File: src/rtl/booth_controller.sv
// booth_controller: control FSM for a radix-2 Booth multiplier datapath.
// Define BOOTH_ABORT_EN to add the abort input and the aborted status pulse.
module booth_controller #(
    parameter int N = 16
) (
    input  logic clk,
    input  logic rst_n,
    input  logic start,
    input  logic q0,
    input  logic qm1,
    input  logic eqz,
`ifdef BOOTH_ABORT_EN
    input  logic abort,
    output logic aborted,
`endif
    output logic ldA,
    output logic ldQ,
    output logic ldM,
    output logic clrA,
    output logic clrQ,
    output logic clrff,
    output logic sftA,
    output logic sftQ,
    output logic addsub,
    output logic decr,
    output logic ldcnt,
    output logic busy,
    output logic done
);
    typedef enum logic [2:0] {IDLE, LDM, LDQ, EVAL, SHIFT, DONE} state_t;
    state_t state, nxt;
    if (N < 1) begin : g_bad_n
        $error("booth_controller: N must be positive");
    end
    always_comb begin
        nxt = IDLE;
        case (state)
            IDLE:  nxt = start ? LDM : IDLE;
            LDM:   nxt = LDQ;
            LDQ:   nxt = EVAL;
            EVAL:  nxt = eqz ? DONE : SHIFT;
            SHIFT: nxt = EVAL;
            default: nxt = IDLE;
        endcase
    end
`ifdef BOOTH_ABORT_EN
    logic abort_ok;
    assign abort_ok = abort && state != IDLE && state != DONE;
    always_ff @(posedge clk or negedge rst_n) begin
        if (!rst_n) begin
            state   <= IDLE;
            aborted <= 1'b0;
        end else begin
            state   <= abort_ok ? IDLE : nxt;
            aborted <= abort_ok;
        end
    end
`else
    always_ff @(posedge clk or negedge rst_n) begin
        if (!rst_n) state <= IDLE;
        else        state <= nxt;
    end
`endif
    // q0/qm1 only matter while evaluating a live iteration
    logic ev;
    assign ev     = state == EVAL && !eqz;
    assign ldA    = ev && (q0 ^ qm1);
    assign addsub = ev && !q0 && qm1;
    assign ldM    = state == LDM;
    assign clrA   = state == LDM;
    assign clrff  = state == LDM;
    assign ldcnt  = state == LDM;
    assign clrQ   = 1'b0;
    assign ldQ    = state == LDQ;
    assign sftA   = state == SHIFT;
    assign sftQ   = state == SHIFT;
    assign decr   = state == SHIFT;
    assign busy   = state != IDLE;
    assign done   = state == DONE;
endmodule
File: config.mk
export PLATFORM = ihp-sg13g2
export DESIGN_NAME = booth_controller
export DESIGN_NICKNAME = d
export VERILOG_FILES = /design/src/rtl/booth_controller.sv
export SDC_FILE = /design/constraint.sdc
export NUM_CORES = 1
export LEC_CHECK = 0
export ABC_AREA = 1
export BUFFER_PORTS_ARGS = -buffer_cell sg13g2_buf_4
export CAP_MARGIN = 20
export CORE_AREA = 22 22 85 88
export DETAILED_ROUTE_END_ITERATION = 10
export DIE_AREA = 0 0 107 110
export PLACE_DENSITY = 0.3
export SKIP_CTS_REPAIR_TIMING = 1
export SLEW_MARGIN = 10
export SYNTH_ARGS = -nofsm -noshare
export SYNTH_HDL_FRONTEND = slang
export SYNTH_SLANG_ARGS = --single-unit
export TNS_END_PERCENT = 20
File: constraint.sdc
create_clock -name clk -period 1.1 [get_ports clk]
set_input_delay 0.165 -clock clk [delete_from_list [all_inputs] [get_ports clk]]
set_output_delay 0.165 -clock clk [all_outputs]
set_load 0.02 [all_outputs]
==> flow_summary.ini <==
[worst_setup_path]
start_kind = flop
crit_type = reg2out
slowest_delay_ns = 0.27
crit_required_ns = 0.94
end_kind = output port
crit_slowest_cell = dfrbpq_1
arrival_ns = 0.81
worst-path-max-fanout = 7
crit_chain = nand4_1 -> a21oi_1 -> buf_4

[drt]
ant_nets = 0
wire_per_inst_um = 25.5
dr.pass1.iters = 2
drt_wl_total_um = 1170
wl_metal2_um = 590
drc_errors = 0
drt-initial-drc-count = 5
num_vias = 216
viasPerCell = 4.70
wl_metal3_um = 581
wl_metal4_um = 0

[yosys]
syn_nets = 37
ys_top_cells_by_area = dfrbpq_1 35%, buf_1 10%, nor3_2 7.9%
yosysSeqAreaShare = 0.354
yosysTopAreaCellShare = 0.354
synth_cell_types = 16
yosysWarningCount = 1
synth-seq-cells = 3
syn_area_per_cell_um2 = 13.4
netlist_instances = 31
synth_top_area_cell = dfrbpq_1
synth_area_um2 = 415

[global_routing]
grt_util_all_layers = 0.0155
grt_pass1_wl_um = 1810
grt_max_degree = 8
grt-ovfl-total = 0
antenna_found_initial = 0
grt_pass1_vias = 249

[sta]
rsz0062_at_grt = false
fin_worst_skew_ns = 0.00162
setup_viol = 0
fanout_violations = 0
setup_tns_ns = 0
relSlewSlack = 0.934
layout_min_cycle_time_ns = 0.972
fin_crit_sh = 0.884
fmax_mhz = 1030
maxSlewViolCount = 0
hold_viol = 0
tightest_slew_ns = 0.165

[cells_and_area]
drive_gt1_frac = 0.587
final_nets = 53
largest_register_ffs = 3
final_cells = 46
top_regs = state: 3 flops
top_register = state
antennaDiodeCount = 0
areaGrowthSynthToFinish_pct = 56.8
fillCellCount = 307
final_common_cell = buf_4
layout_common_cells = 17 x buf_4, 3 x nand2b_1, 3 x nor2_1, 3 x buf_2, 3 x dfrbpq_1

[floorplan]
fp.dieH_um = 110
dieArea_um2 = 11800
nWellTaps = 0
initial_utilization = 0.103
placementRows = 17
boundaryPins = 19
core-area_um2 = 4040
die_x_um = 107

[pwr]
powerDensity_nw_per_um2 = 1260
leakage_nw = 215
max-vdd-ir-drop_v = 0.00770

[clock_network]
cts_root_buf = buf_2
clockBufferDepth = 2
clkLatencyLatePin_ns = 0.13
cts_buffers = 3
clock_sinks = 3
cts_tree = done
clkTransAtPathRegs_ns = 0.03
htreeDepth = 1

[run_status]
status = complete, no violations

[run]
drv_cap = 0

[placed_design]
dpl.hpwl_um = 1010
dp_cells = 42
gp_congestion = 0.501
numPortBuffers = 17

[hold_path]
hp-class = in2async
synthesized netlist by cell type (all sizes together):
library cell / instances
a21oi: 1
and3: 1
buf: 6
dfrbpq: 3
inv: 3
nand2: 2
nand2b: 3
nand3: 2
nand4: 2
nor2: 5
nor3: 2
tielo: 1
where the power goes:
part / switching, mW / internal [mW]
registers: 0.0675 / 0.224
logic: 0.224 / 0.214
clock network: 0.0346 / 0.0558
total: 0.326 / 0.493
final timing paths:
path                       slack, ns                 end  cells after the start          startpoint
max in group asynchronous       0.87  state[0]$_DFF_PN0_                      1               rst_n
setup reg to reg                0.40  state[0]$_DFF_PN0_                      4  state[2]$_DFF_PN0_
min in group clk                0.26  state[0]$_DFF_PN0_                      3               start
setup / recovery                0.13                 ldA                      3  state[0]$_DFF_PN0_
hold reg to reg                 0.39  state[2]$_DFF_PN0_                      1  state[1]$_DFF_PN0_
hold / removal                  0.21  state[1]$_DFF_PN0_                      1               rst_n
critical path, delay by kind of cell (launching register included):
kind / cells / cell delay, ns
compound gates: 1 / 0.11
simple gates: 1 / 0.17
flops: 1 / 0.27
buf+inv: 1 / 0.13
kinds of logic after synthesis:
logic type,after synthesis,synth area share
AO/OA/AOI/OAI,1,0.0218
buffers and inverters,9,0.188
flip-flops,3,0.354
other,1,0.0175
AND/OR/NAND/NOR,17,0.419
stage by stage:
| stage | utilization | cell area [µm²] | power, mW | worst slack, ns | hold WS, ns |
|---|---|---|---|---|---|
| 6_report | 0.161 | 651 | 0.820 | 0.128 | 0.210 |
| 5_1_grt | 0.161 | 651 | 0.887 | 0.0485 | 0.200 |
| 4_1_cts | 0.161 | 651 | 0.843 | 0.118 | 0.209 |
| 3_5_place_dp | 0.153 | 619 | 0.748 | 0.269 | 0.352 |
| 3_3_place_gp | 0.153 | 619 | 0.752 | 0.284 | 0.351 |
| 2_1_floorplan | - | 415 | 0.536 | 0.289 | 0.262 |
metal layers:
layer,part of all wire,global-route usage,vias to the layer above
Metal1,-,-,124
Metal2,0.50,0.0404,92
Metal3,0.50,0.0236,0
Metal4,0,0,0
Metal5,0,0,-
area by class of cell:
class                      count  area (µm²)  area share
clock buffer                   3        27.2      0.0418
clock inverter                 1        5.44     0.00836
inverter                       3        34.5      0.0529
multi-input combinational     18         183       0.281
sequential                     3         147       0.226
tie                            1        7.26      0.0111
timing repair buffer          17         247       0.379
Note: power is estimated with default switching activity, not from simulation.
